===== src/rtl/toffoli_pkg.sv =====
// Shared constants and helpers for the Toffoli-based round-robin mux.
// Ancilla values are the constant inputs that turn a Toffoli gate into AND or NOT.
package toffoli_pkg;

  localparam logic ANC0       = 1'b0;
  localparam logic ANC1       = 1'b1;
  localparam logic MODE_RR    = 1'b0;
  localparam logic MODE_FIXED = 1'b1;

  // Ceiling log2, used to size channel indices and to locate tree levels.
  function automatic int toffoli_lgn(input int n);
    int r;
    r = 32'sd0;
    while ((32'sd1 <<< r) < n) begin
      r = r + 32'sd1;
    end
    return r;
  endfunction

endpackage


===== src/rtl/toffoli_gate.sv =====
// Reversible Toffoli (CCNOT) primitive: controls pass through, target flips when both controls are 1.
module toffoli_gate (
  input  logic i_a,
  input  logic i_b,
  input  logic i_c,
  output logic o_p,
  output logic o_q,
  output logic o_r
);

  assign o_p = i_a;
  assign o_q = i_b;
  assign o_r = i_c ^ (i_a & i_b);

endmodule


===== src/rtl/toffoli_mux2_w.sv =====
// W-bit 2:1 mux whose every bit is y = (s & d1) | (!s & d0) built purely from Toffoli cells.
// OR is formed as NOT(AND(NOT a, NOT b)); all pass-through control copies are garbage.
module toffoli_mux2_w
  import toffoli_pkg::*;
#(
  parameter int W = 8
) (
  input  logic         i_sel,
  input  logic [W-1:0] i_d0,
  input  logic [W-1:0] i_d1,
  output logic [W-1:0] o_y
);

  for (genvar b = 0; b < W; b++) begin : g_bit
    logic        w_sel_n;
    logic        w_t1;
    logic        w_t0;
    logic        w_t1_n;
    logic        w_t0_n;
    logic        w_nor;
    logic [13:0] w_unused_garb;

    toffoli_gate u_not_s (.i_a(ANC1),    .i_b(ANC1),     .i_c(i_sel),
                          .o_p(w_unused_garb[0]),  .o_q(w_unused_garb[1]),  .o_r(w_sel_n));
    toffoli_gate u_and_1 (.i_a(i_sel),   .i_b(i_d1[b]),  .i_c(ANC0),
                          .o_p(w_unused_garb[2]),  .o_q(w_unused_garb[3]),  .o_r(w_t1));
    toffoli_gate u_and_0 (.i_a(w_sel_n), .i_b(i_d0[b]),  .i_c(ANC0),
                          .o_p(w_unused_garb[4]),  .o_q(w_unused_garb[5]),  .o_r(w_t0));
    toffoli_gate u_not_1 (.i_a(ANC1),    .i_b(ANC1),     .i_c(w_t1),
                          .o_p(w_unused_garb[6]),  .o_q(w_unused_garb[7]),  .o_r(w_t1_n));
    toffoli_gate u_not_0 (.i_a(ANC1),    .i_b(ANC1),     .i_c(w_t0),
                          .o_p(w_unused_garb[8]),  .o_q(w_unused_garb[9]),  .o_r(w_t0_n));
    toffoli_gate u_and_n (.i_a(w_t1_n),  .i_b(w_t0_n),   .i_c(ANC0),
                          .o_p(w_unused_garb[10]), .o_q(w_unused_garb[11]), .o_r(w_nor));
    toffoli_gate u_not_y (.i_a(ANC1),    .i_b(ANC1),     .i_c(w_nor),
                          .o_p(w_unused_garb[12]), .o_q(w_unused_garb[13]), .o_r(o_y[b]));
  end

endmodule


===== src/rtl/toffoli_rr_mux.sv =====
// N-channel arbitrated mux (round-robin or fixed priority) with a registered valid/ready output.
// Data selection runs through a binary tree of Toffoli mux cells steered by the grant index.
module toffoli_rr_mux
  import toffoli_pkg::*;
#(
  parameter int N   = 4,
  parameter int W   = 8,
  parameter int LGN = toffoli_lgn(N)
) (
  input  logic             clk,
  input  logic             rst,
  input  logic             mode,
  input  logic [N-1:0]     in_valid,
  input  logic [N*W-1:0]   in_data,
  output logic [N-1:0]     in_ready,
  output logic             out_valid,
  output logic [W-1:0]     out_data,
  output logic [LGN-1:0]   out_chan,
  input  logic             out_ready
);

  logic           r_out_valid;
  logic [W-1:0]   r_out_data;
  logic [LGN-1:0] r_out_chan;
  logic [LGN-1:0] r_ptr;

  logic           w_load;
  logic           w_grant_vld;
  logic [LGN-1:0] w_grant_idx;
  logic [LGN-1:0] w_cand;
  logic [N-1:0]   w_in_ready;
  logic [W-1:0]   w_node [1:2*N-1];

  assign w_load = !r_out_valid | out_ready;

  // Grant search; scanning from the far end lets the nearest requester overwrite earlier hits.
  always_comb begin
    w_grant_vld = 1'b0;
    w_grant_idx = {LGN{1'b0}};
    w_cand      = {LGN{1'b0}};
    if (mode == MODE_FIXED) begin
      for (int i = N - 1; i >= 0; i--) begin
        w_grant_vld = in_valid[i] ? 1'b1 : w_grant_vld;
        w_grant_idx = in_valid[i] ? LGN'(i) : w_grant_idx;
      end
    end else begin
      for (int k = N; k >= 1; k--) begin
        w_cand      = r_ptr + LGN'(k);
        w_grant_vld = in_valid[w_cand] ? 1'b1 : w_grant_vld;
        w_grant_idx = in_valid[w_cand] ? w_cand : w_grant_idx;
      end
    end
  end

  // One-hot accept strobe toward the granted channel only.
  always_comb begin
    w_in_ready = {N{1'b0}};
    if (!rst && w_load && w_grant_vld) begin
      w_in_ready[w_grant_idx] = 1'b1;
    end else begin
      w_in_ready = {N{1'b0}};
    end
  end

  // Heap-ordered tree: leaves N..2N-1 are channels, node k muxes children 2k and 2k+1.
  for (genvar i = 0; i < N; i++) begin : g_leaf
    assign w_node[N+i] = in_data[i*W +: W];
  end

  for (genvar k = 1; k < N; k++) begin : g_node
    localparam int D = toffoli_lgn(k + 1) - 1;
    toffoli_mux2_w #(.W(W)) u_mux (
      .i_sel (w_grant_idx[LGN-1-D]),
      .i_d0  (w_node[2*k]),
      .i_d1  (w_node[2*k+1]),
      .o_y   (w_node[k])
    );
  end

  // Output register and round-robin pointer.
  always_ff @(posedge clk) begin
    if (rst) begin
      r_out_valid <= 1'b0;
      r_out_data  <= {W{1'b0}};
      r_out_chan  <= {LGN{1'b0}};
      r_ptr       <= {LGN{1'b1}};
    end else if (w_load) begin
      if (w_grant_vld) begin
        r_out_valid <= 1'b1;
        r_out_data  <= w_node[1];
        r_out_chan  <= w_grant_idx;
        if (mode == MODE_RR) begin
          r_ptr <= w_grant_idx;
        end
      end else begin
        r_out_valid <= 1'b0;
      end
    end
  end

  assign in_ready  = w_in_ready;
  assign out_valid = r_out_valid;
  assign out_data  = r_out_data;
  assign out_chan  = r_out_chan;

endmodule


===== config.mk =====
export PLATFORM = ihp-sg13g2
export DESIGN_NAME = toffoli_rr_mux
export DESIGN_NICKNAME = d
export VERILOG_FILES = /design/src/rtl/toffoli_pkg.sv /design/src/rtl/toffoli_gate.sv /design/src/rtl/toffoli_mux2_w.sv /design/src/rtl/toffoli_rr_mux.sv
export SDC_FILE = /design/constraint.sdc
export NUM_CORES = 1
export LEC_CHECK = 0
export BUFFER_PORTS_ARGS = -buffer_cell sg13g2_buf_2
export CAP_MARGIN = 20
export CORE_MARGIN = 18
export CORE_UTILIZATION = 57
export CTS_CLUSTER_SIZE = 8
export DETAILED_ROUTE_END_ITERATION = 8
export HOLD_SLACK_MARGIN = 0.08
export PLACE_DENSITY = 0.85
export SLEW_MARGIN = 20
export SYNTH_ARGS = -nofsm -noshare
export SYNTH_HDL_FRONTEND = slang
export SYNTH_HIERARCHICAL = 1
export SYNTH_SLANG_ARGS = --single-unit
export TNS_END_PERCENT = 50

===== constraint.sdc =====
create_clock -name clk -period 2.35 [get_ports clk]
set_input_delay 0.47 -clock clk [delete_from_list [all_inputs] [get_ports clk]]
set_output_delay 0.47 -clock clk [all_outputs]
set_load 0.02 [all_outputs]

==> results.md, run 1 <==
* # H-tree levels at 1
* Final setup fails at 0
* Wirelength per Cell at about 13 µm
* Multi-input gate area at 4840 µm²
* Placer Congestion at around 0.49
* CP Class: in -> reg
* Critical Path RT at 2.41 ns
* Max Fclk at approximately 0.44 GHz
* Synthesis-to-layout area growth at 50.5%
* Worst min path class: reg -> reg
* First-pass GRT wire length at ~15,000 µm
* Pwr per Cell Area at about 140 nW/µm²
* Fin Setup TNS at 0 ns
* Chip width at between 100 and 150 µm
* NumNets Final at ~820
* Final hold viol count at 0
* R2R Setup Slk at roughly 0.14 ns
* Layout fillers at about 340
* CP endpoint kind: register
* Worst EP arrival at around 2.3 ns
* DRT Pass-1 Iters at 4
* DPL Wire Length at slightly above 8000 µm
* IO buf count at 54
* Post-synthesis instance area at around 5600 µm²
* Pwr Total at around 1.1 mW
* DRT Wirelength at around 9800 µm
* Largest net degree at the start of global routing at 9
* IO Count at 55
* Peak supply drop at 2510 µV
* Core outline area at just over 9000 µm²
* Die H at 135 µm
* Synthesized area per cell at approximately 13 µm²
* Standard-cell rows at 25
* Post-Place Cell Area at roughly 8200 µm²
* Post-Synthesis Cells at roughly 420
* Diodes inserted at 0
* Max-fanout violation count at 0
* Slew Limit Headroom at between 80% and 90%
* Worst-Skew Late Latency at approximately 0.18 ns
* Vias in the first global route at 2,857
* Yosys warns at 174
* Metal2 wire length at roughly 6400 µm
* Clock Sinks at 13
* Hold_buf cts at 0
* Root Buffer: buf_4
* Clk buf depth at 2
* Worst slew pin tran at ~0.27 ns
* Residual DRC at 0
* Final min period at between 2 and 2.5 ns
* CTS tree: built
* Status: finished, final reports clean
* CP Max Fanout at 7
* Most used routing layer: Metal2
* DR WL Metal3 at between 3000 and 4000 µm
* Seq. cell area at ~640 µm²
* TritonCTS buffer count at 3
* Detail Route Antenna Nets at 0
* Vias per cell at between 3 and 4
* Unrepaired setup endpoints after global routing: yes
* Layout cell share with drive strength beyond 1 at 30.7%
* DR WL Metal4 at 228 µm
* Clock Pin Slew Worst Setup and Hold Paths at about 0.050 ns
* Remaining Overflow, GRT at 0
* Tapcells at 0
* Metal4 usage at 0.365%
* GRT Metal3 Usage at a little under a tenth
* Fin area at 8390 µm²
* Final Cycle Share at 96.5%
* Initial Utilization at about three fifths
* Die area at between 15,000 and 20,000 µm²
* Vias at approximately 2,800
* Final slew viol count at 0
* Leakage power at about 130 nW
* Fin Hold WS at roughly 0.3 ns
* Metal2 Use GR at between 15 and 20%
* Initial antenna violation count at 0
* Startpoint types: primary input
* Initial DRC count at between 100 and 150
* Max Cap Viol at 0
* Final Skew at roughly 0.0022 ns
* GRT Resource Usage Total at under 10%
[metal layers]
metal | share of wire [%] | vias up
Metal2 | 65 | 977
Metal3 | 32 | 51
Metal1 | - | 1735
Metal4 | 2.3 | 2
Metal5 | 0.10 | -
[repair_timing]
item / 4_1_cts / 5_1_grt
setup buffers: 0 / 5
gates resized for setup: 0 / 8
setup endpoints to repair: 0 / 7
[cell type report]
| type | instances | share of cell area (%) |
|---|---|---|
| clock buffers | 3 | 0.519 |
| clock inverters | 1 | 0.0649 |
| inverters | 3 | 0.281 |
| multi-input cells | 398 | 57.7 |
| flip-flops and latches | 13 | 7.59 |
| tie cells | 277 | 24.0 |
| repair buffers | 80 | 9.88 |
[power by group]
group	switching, mW	internal (mW)
combinational	0.364	0.332
clock	0.0482	0.0484
sequential	0.0115	0.335
total	0.424	0.716
[critical path: stages]
cell,delay [ns]
buf_8,0.06
nand2b_1,0.08
a221oi_1,0.17
o21ai_1,0.14
inv_4,0.07
buf_16,0.09
buf_1,0.08
xnor2_1,0.08
nand2_2,0.04
xnor2_1,0.08
xnor2_1,0.13
nand2_2,0.07
xnor2_1,0.09
xnor2_1,0.10
nand2_2,0.05
xnor2_1,0.07
xnor2_1,0.10
nand2_2,0.07
xnor2_1,0.11
xnor2_1,0.08
nand2_1,0.04
a21oi_1,0.06
[flip-flops by register name, summed over array words and instances, names as in the netlist]
signal     count
out_data       8
r_ptr          2
out_valid      1
out_chan       2
[cells in the final DEF (no fill, tap or decap)]
| master | instances |
|---|---|
| buf_8 | 4 |
| buf_1 | 18 |
| nor2b_2 | 1 |
| inv_4 | 1 |
| tiehi | 205 |
| inv_2 | 1 |
| nand2b_1 | 5 |
| tielo | 72 |
| nand2_2 | 168 |
| nor2b_1 | 2 |
| buf_4 | 4 |
| nand2_1 | 16 |
| a221oi_1 | 1 |
| buf_16 | 2 |
| xnor2_1 | 168 |
| and2_1 | 1 |
| or2_1 | 1 |
| nor4_2 | 1 |
| nor2_2 | 1 |
| nor3_1 | 5 |
| inv_1 | 2 |
| a21oi_1 | 11 |
| or3_1 | 1 |
| nor2_1 | 4 |
| o21ai_1 | 6 |
| buf_2 | 55 |
| dfrbpq_1 | 13 |
| a21o_1 | 4 |
| nand3b_1 | 2 |
[path summary, 6_finish.rpt]
kind / from / to / cells past startpoint
setup / recovery: mode / out_data[7] / 22
hold / removal: out_chan[0] / out_chan[0] / 2
setup reg to reg: r_ptr[1] / out_data[7] / 21
hold reg to reg: out_chan[0] / out_chan[0] / 2
[stage by stage]
| step | setup slack (ns) | instances | utilization, % |
|---|---|---|---|
| finish | 0.0825 | 775 | 90.2 |
| global placement | -0.0115 | 766 | 88.4 |
| detailed placement | -0.115 | 766 | 88.4 |
| global route | -0.0777 | 775 | 90.2 |
| floorplan | 0.0199 | 693 | - |
| CTS | 0.0602 | 770 | 88.9 |
No activity file was read; power rests on OpenSTA's default activity.
==> run 2: changes to the inputs <==
--- a/config.mk
+++ b/config.mk
@@ -13,6 +13,7 @@
 export DETAILED_ROUTE_END_ITERATION = 8
 export HOLD_SLACK_MARGIN = 0.08
 export PLACE_DENSITY = 0.85
+export RECOVER_POWER = 100
 export SLEW_MARGIN = 20
 export SYNTH_ARGS = -nofsm -noshare
 export SYNTH_HDL_FRONTEND = slang
==> run 2 against run 1 <==
Design area fell by 0.32%. Register-to-register slack barely moved. Non-clock buffer count did not move. Sequential power barely moved. Power fell by 0.60%. Via count rose by 0.29%. Flip-flop and latch count did not move. Die area did not move. Count of clock-buffer cells in the layout did not move. Fmax rose by 0.38%. Setup slack improved by 0.0087 ns. Critical endpoint unchanged. Largest cell class unchanged. Largest power group unchanged.
==> results.md, run 2 (synthesized netlist as in run 1, its figures left out) <==
* Largest net degree at the start of global routing at 9 (unchanged)
* Final setup fails at 0 (unchanged)
* NumNets Final at 816 (unchanged)
* Worst-Skew Late Latency at 0.18 ns (about the same)
* Vias per cell at 3.58 (was 3.57)
* DRT Pass-1 Iters at 4 (unchanged)
* CP top delay family: XOR/XNOR gates (unchanged)
* Combinational Power Share at 60.9% (was 61.1%)
* First-pass GRT wire length at 15,300 µm (unchanged)
* Final min period at 2.26 ns (was 2.27 ns)
* Net Sw Frac at 37.3% (was 37.1%)
* Placer Congestion at 0.495 (unchanged)
* Residual DRC at 0 (unchanged)
* Critical Path RT at 2.41 ns (about the same)
* Root Buffer: buf_4 (unchanged)
* Final Skew at 0.00179 ns (was 0.00221 ns)
* IO Count at 55 (unchanged)
* Buf/Inv on CP at 4 (unchanged)
* Die area at 18,200 µm² (unchanged)
* Pwr Total at 1.13 mW (was 1.14 mW)
* Initial antenna violation count at 0 (unchanged)
* Sequential Power Share at 30.6% (was 30.4%)
* TritonCTS buffer count at 3 (unchanged)
* Worst min path class: reg -> reg (unchanged)
* Startpoint types: primary input (unchanged)
* Max-fanout violation count at 0 (unchanged)
* Final hold viol count at 0 (unchanged)
* Chip width at 135 µm (unchanged)
* Max Fclk at 0.443 GHz (was 0.441 GHz)
* Remaining Overflow, GRT at 0 (unchanged)
* Pint at 0.710 mW (was 0.716 mW)
* IO buf count at 54 (unchanged)
* Core outline area at 9300 µm² (unchanged)
* Synthesis-to-layout area growth at 50.0% (was 50.5%)
* Clock Pin Slew Worst Setup and Hold Paths at 0.05 ns (about the same)
* Pwr per Cell Area at 135 nW/µm² (was 136 nW/µm²)
* CP endpoint kind: register (unchanged)
* Vias at 2,773 (was 2,765)
* Worst EP arrival at 2.32 ns (was 2.33 ns)
* Crit path top cell by count: xnor2_1 (unchanged)
* # H-tree levels at 1 (unchanged)
* CP max stage cell: a221oi_1 (unchanged)
* Worst slew pin tran at 0.268 ns (was 0.273 ns)
* CP Max Fanout at 7 (unchanged)
* Initial DRC count at 139 (was 130)
* Most common cell after layout, fill and taps aside: tiehi (unchanged)
* Final Cycle Share at 96.1% (was 96.5%)
* Max Cap Viol at 0 (unchanged)
* Peak supply drop at 2030 µV (was 2510 µV)
* Max reg flops at 8 (unchanged)
* Worst stage delay on the critical path at 0.17 ns (about the same)
* CP Class: in -> reg (unchanged)
* Most frequent cells in the layout: tiehi (205), nand2_2 (168), xnor2_1 (168) (unchanged)
* Status: finished, final reports clean (unchanged)
* Clock share of power at 8.5% (about the same)
* Leakage power at 133 nW (was 134 nW)
* Clk buf depth at 2 (unchanged)
* Wirelength per Cell at 12.5 µm (was 12.6 µm)
* Initial Utilization at 60.0% (unchanged)
* GRT Resource Usage Total at 6.97% (unchanged)
* Net Sw Power at 0.423 mW (was 0.424 mW)
* Unrepaired setup endpoints after global routing: yes (unchanged)
* DRT Wirelength at 9720 µm (was 9770 µm)
* Vias in the first global route at 2,857 (unchanged)
* Tapcells at 0 (unchanged)
* Final slew viol count at 0 (unchanged)
* CTS tree: built (unchanged)
* Layout cell share with drive strength beyond 1 at 28.8% (was 30.7%)
* Util after Layout at 90.0% (was 90.2%)
* Standard-cell rows at 25 (unchanged)
* Die H at 135 µm (unchanged)
* DPL Wire Length at 8240 µm (unchanged)
* Fin Hold WS at 0.299 ns (was 0.302 ns)
* Slew Limit Headroom at 89.3% (was 89.1%)
* Clock Sinks at 13 (unchanged)
* Diodes inserted at 0 (unchanged)
* CP Cell Sequence: buf_8, nand2b_1, a221oi_1, o21ai_1, inv_4, buf_16, buf_1, xnor2_1, nand2_2, xnor2_1, xnor2_1, nand2_2, xnor2_1, xnor2_1, nand2_2, xnor2_1, xnor2_1, nand2_2, xnor2_1, xnor2_1, nand2_1, a21oi_1 (unchanged)
* Detail Route Antenna Nets at 0 (unchanged)
## run 2: cell types whose count changed in the layout (fill, tap and decap cells not counted)
cell,previous run,this run
buf_1,18,33
buf_2,55,40
## run 2: power by group through the flow
stage               registers, mW  clock network, mW  logic (mW)
floorplan                   0.365                  0       0.519
global placement            0.349                  0       0.643
detailed placement          0.351                  0       0.666
CTS                         0.347             0.0952       0.669
global route                0.349              0.106       0.759
finish                      0.347             0.0969       0.690
## run 2: repair_timing
| action | in CTS | in global routing |
|---|---|---|
| gates resized for setup | 0 | 8 |
| endpoints found under the hold margin | 0 | 0 |
| endpoints found under the setup margin | 0 | 7 |
| setup buffers | 0 | 5 |
| hold buffers | 0 | 0 |
## run 2: per-stage QoR
stage          setup TNS (ns)  instances  cell area [µm²]  worst slack, ns
2_1_floorplan               0        693             7540           0.0199
5_1_grt                -0.193        775             8360          -0.0777
3_3_place_gp          -0.0115        766             8220          -0.0115
6_report                    0        775             8360           0.0911
3_5_place_dp           -0.479        766             8220           -0.115
4_1_cts                     0        770             8270           0.0602
## run 2: final cells by class
class                   instances  area, µm²
multi-input cells             398       4840
repair buffers                 80        802
clock buffers                   3       43.5
fillers                       347        934
tie cells                     277       2010
flip-flops and latches         13        637
clock inverters                 1       5.44
inverters                       3       23.6
## run 2: worst paths after layout
check                    from     endpoint  slack, ns  depth (start not counted)
setup reg to reg     r_ptr[1]  out_data[7]       0.15                         21
hold / removal    out_chan[1]  out_chan[1]       0.30                          2
hold reg to reg   out_chan[1]  out_chan[1]       0.30                          2
setup / recovery         mode  out_data[7]       0.09                         22
## run 2: worst reg2reg max path, stage delays in order, from the launching register on
cell	delay [ns]
dfrbpq_1	0.26
nor2_1	0.07
a21o_1	0.11
o21ai_1	0.18
inv_4	0.09
buf_16	0.09
buf_1	0.08
xnor2_1	0.09
nand2_2	0.06
xnor2_1	0.10
xnor2_1	0.11
nand2_2	0.05
xnor2_1	0.07
xnor2_1	0.10
nand2_2	0.07
xnor2_1	0.09
xnor2_1	0.10
nand2_2	0.05
xnor2_1	0.08
xnor2_1	0.08
nand2_1	0.06
a21oi_1	0.08
## run 2: metal layers
metal | global-route usage [%] | wire length (µm) | up-vias
Metal2 | 19.7 | 6340 | 981
Metal1 | - | - | 1735
Metal3 | 9.17 | 3130 | 54
Metal5 | 0 | 9 | -
Metal4 | 0.365 | 238 | 3
==> run 3: changes to the inputs <==
--- a/config.mk
+++ b/config.mk
@@ -8,15 +8,15 @@
 export BUFFER_PORTS_ARGS = -buffer_cell sg13g2_buf_2
 export CAP_MARGIN = 20
 export CORE_MARGIN = 18
-export CORE_UTILIZATION = 57
+export CORE_UTILIZATION = 44
+export CTS_BUF_LIST = sg13g2_buf_16
 export CTS_CLUSTER_SIZE = 8
 export DETAILED_ROUTE_END_ITERATION = 8
 export HOLD_SLACK_MARGIN = 0.08
-export PLACE_DENSITY = 0.85
+export PLACE_DENSITY = 0.83
 export RECOVER_POWER = 100
 export SLEW_MARGIN = 20
 export SYNTH_ARGS = -nofsm -noshare
 export SYNTH_HDL_FRONTEND = slang
-export SYNTH_HIERARCHICAL = 1
 export SYNTH_SLANG_ARGS = --single-unit
 export TNS_END_PERCENT = 50
==> run 3 against run 2 <==
Wire length down 52%. Sequential share of layout area up 18 points. Core utilization down 30 points.
==> results.md, run 3 <==
* Number of synthesized register bits at 13
* Layout fillers at 257 (was 347)
* Clock Pin Slew Worst Setup and Hold Paths at 0.02 ns (was 0.05 ns)
* Final Skew at 0.00184 ns (was 0.00179 ns)
* Most common cell after layout, fill and taps aside: buf_2 (was tiehi)
* Residual DRC at 0 (unchanged)
* Layout cell share with drive strength beyond 1 at 22.4% (was 28.8%)
* Metal2 Use GR at 17.6% (was 19.7%)
* Core outline area at 4190 µm² (was 9300 µm²)
* Diodes inserted at 0 (unchanged)
* TritonCTS buffer count at 3 (unchanged)
* Count leader, synth: nand3_1
* Post_cts resized at 0 (unchanged)
* Yosys warns at 1 (was 174)
* Detail Route Antenna Nets at 0 (unchanged)
* DRT Pass-1 Iters at 4 (unchanged)
* Metal4 usage at 0% (was 0.365%)
* DPL Wire Length at 4020 µm (was 8240 µm)
* Max Fclk at 0.505 GHz (was 0.443 GHz)
* IO Count at 55 (unchanged)
* Slew Limit Headroom at 90.2% (was 89.3%)
* CP Class: in -> out (was in -> reg)
* Sequential share of the synthesized area at about a third
* Wirelength per Cell at 22.4 µm (was 12.5 µm)
* Most frequent cells in the layout: buf_2 (40), buf_1 (25), nand3_1 (17) (was tiehi (205), nand2_2 (168), xnor2_1 (168))
* Clk buf depth at 2 (unchanged)
* Post-Synthesis Cells at 138 (was 423)
* DRT Wirelength at 4700 µm (was 9720 µm)
* Post-synth top cells: nand3_1 (17), o21ai_1 (14), dfrbpq_1 (13), a21oi_1 (12), inv_1 (11)
* Final setup fails at 0 (unchanged)
* Leakage power at 115 nW (was 133 nW)
* IO buf count at 54 (unchanged)
* GRT Metal3 Usage at 9.39% (was 9.17%)
* Worst stage delay on the critical path at 0.29 ns (was 0.17 ns)
* CP Max Fanout at 6 (was 7)
* CP max stage cell: nor2b_1 (was a221oi_1)
* Synth top area share at ~33%
* Max reg flops at 8 (unchanged)
* Peak supply drop at 1380 µV (was 2030 µV)
* Critical Path RT at 1.88 ns (was 2.41 ns)
* Initial antenna violation count at 0 (unchanged)
* Top_reg_cell synth: dfrbpq_1
* Die H at 102 µm (was 135 µm)
* NumNets Final at 251 (was 816)
* Startpoint types: primary input (unchanged)
* Status: finished, final reports clean (unchanged)
* Standard-cell rows at 17 (was 25)
* CP endpoint kind: primary output (was register)
* Remaining Overflow, GRT at 0 (unchanged)
* Worst EP arrival at 1.51 ns (was 2.32 ns)
* Chip width at 102 µm (was 135 µm)
* CP Cell Sequence: buf_2, nor2b_1, or4_1, a22oi_1, nor2b_1, and2_1, buf_1 (was buf_8, nand2b_1, a221oi_1, o21ai_1, inv_4, buf_16, buf_1, xnor2_1, nand2_2, xnor2_1, xnor2_1, nand2_2, xnor2_1, xnor2_1, nand2_2, xnor2_1, xnor2_1, nand2_2, xnor2_1, xnor2_1, nand2_1, a21oi_1)
* Root Buffer: buf_16 (was buf_4)
* Pwr per Cell Area at 288 nW/µm² (was 135 nW/µm²)
* # H-tree levels at 1 (unchanged)
* Worst slew pin tran at 0.245 ns (was 0.268 ns)
* Vias at 1,181 (was 2,773)
* Initial DRC count at 60 (was 139)
* Hold_buf cts at 0 (unchanged)
* Biggest area contributors in the synthesized netlist: dfrbpq_1 (33%), nand3_1 (8.1%), o21ai_1 (6.7%)
* Fin Setup TNS at 0 ns (unchanged)
* Synth cell types at 29
* First-pass GRT wire length at 7520 µm (was 15,300 µm)
* Vias in the first global route at 1,187 (was 2,857)
* Fin Hold WS at 0.313 ns (was 0.299 ns)
* Post-synthesis instance area at 1900 µm² (was 5580 µm²)
* Final hold viol count at 0 (unchanged)
* Unrepaired setup endpoints after global routing: no (was yes)
* Vias per cell at 5.62 (was 3.58)
* Placer Congestion at 0.540 (was 0.495)
* Tapcells at 0 (unchanged)
* Final min period at 1.98 ns (was 2.26 ns)
* Crit path top cell by count: nor2b_1 (was xnor2_1)
* Synth area leader: dfrbpq_1
* CTS tree: built (unchanged)
* Worst min path class: reg -> reg (unchanged)
* Most used routing layer: Metal2 (unchanged)
* Final slew viol count at 0 (unchanged)
* Synthesized area per cell at 13.8 µm² (was 13.2 µm²)
* Largest net degree at the start of global routing at 9 (unchanged)
* Setup Fix Bufs, Post-CTS at 0 (unchanged)
* Initial Utilization at 45.3% (was 60.0%)
* Max Cap Viol at 0 (unchanged)
* Final Cycle Share at 84.3% (was 96.1%)
* Clock Sinks at 13 (unchanged)
* Worst-Skew Late Latency at 0.12 ns (was 0.18 ns)
* Synthesis-to-layout area growth at 33.1% (was 50.0%)
* Die area at 10,400 µm² (was 18,200 µm²)
* GRT Resource Usage Total at 6.46% (was 6.97%)
* Max-fanout violation count at 0 (unchanged)
-- run 3: cell types whose count changed in the layout (fill, tap and decap cells not counted), sizes merged, moves of 15 or more --
cell / previous run / this run
tiehi: 205 / 13
nand2: 184 / 4
xnor2: 168 / 0
tielo: 72 / 0
nand3: 0 / 17
buf: 83 / 68
-- run 3: layer usage --
| metal | share of wire (%) | vias to the layer above | wire length [µm] |
|---|---|---|---|
| Metal1 | - | 624 | - |
| Metal5 | 0 | - | 0 |
| Metal4 | 3.2 | 0 | 152 |
| Metal3 | 42 | 39 | 1990 |
| Metal2 | 54 | 518 | 2560 |
-- run 3: final timing paths --
check                           cells after the start           to   startpoint  slack (ns)
worst max-delay path                                7  in_ready[2]  in_valid[0]        0.37
worst max register to register                      7  out_data[1]     r_ptr[1]        0.86
worst min register to register                      2  out_chan[1]  out_chan[1]        0.31
worst min-delay path                                2  out_chan[1]  out_chan[1]        0.31
-- run 3: cells by family after synthesis --
logic type	synth area share, %
AOI/OAI and AO/OA	13.5
buffers and inverters	10.7
DFF	33.5
other	0.382
and+or+nand+nor	41.9
-- run 3: power by group --
part | total (mW) | switching, mW | internal [mW]
Sequential | 0.332 | 0.00794 | 0.324
Clock | 0.253 | 0.0660 | 0.187
Combinational | 0.145 | 0.0820 | 0.0631
-- run 3: area by class of cell --
type                    count  area, µm²  share of cell area [%]
tie cells                  13       94.3                    3.73
clock inverters             1       5.44                   0.215
repair buffers             65        544                    21.5
multi-input cells         103       1040                    41.2
flip-flops and latches     13        637                    25.2
inverters                  12       70.8                    2.80
clock buffers               3        136                    5.38
-- run 3: through the flow --
| step | instance area (µm²) | power, mW | std cells | util [%] | setup slack [ns] |
|---|---|---|---|---|---|
| floorplan | 1990 | 0.434 | 150 | - | 0.580 |
| global placement | 2430 | 0.482 | 206 | 57.8 | 0.478 |
| detailed placement | 2430 | 0.485 | 206 | 57.8 | 0.456 |
| CTS | 2570 | 0.738 | 210 | 61.2 | 0.456 |
| global route | 2530 | 0.757 | 210 | 60.3 | 0.295 |
| finish | 2530 | 0.730 | 210 | 60.3 | 0.369 |
-- run 3: worst max-delay path: cells and delay by family --
family                 cells  cell delay (ns)
AOI/OAI and AO/OA          1             0.18
buffers and inverters      2             0.20
and+or+nand+nor            4             0.65
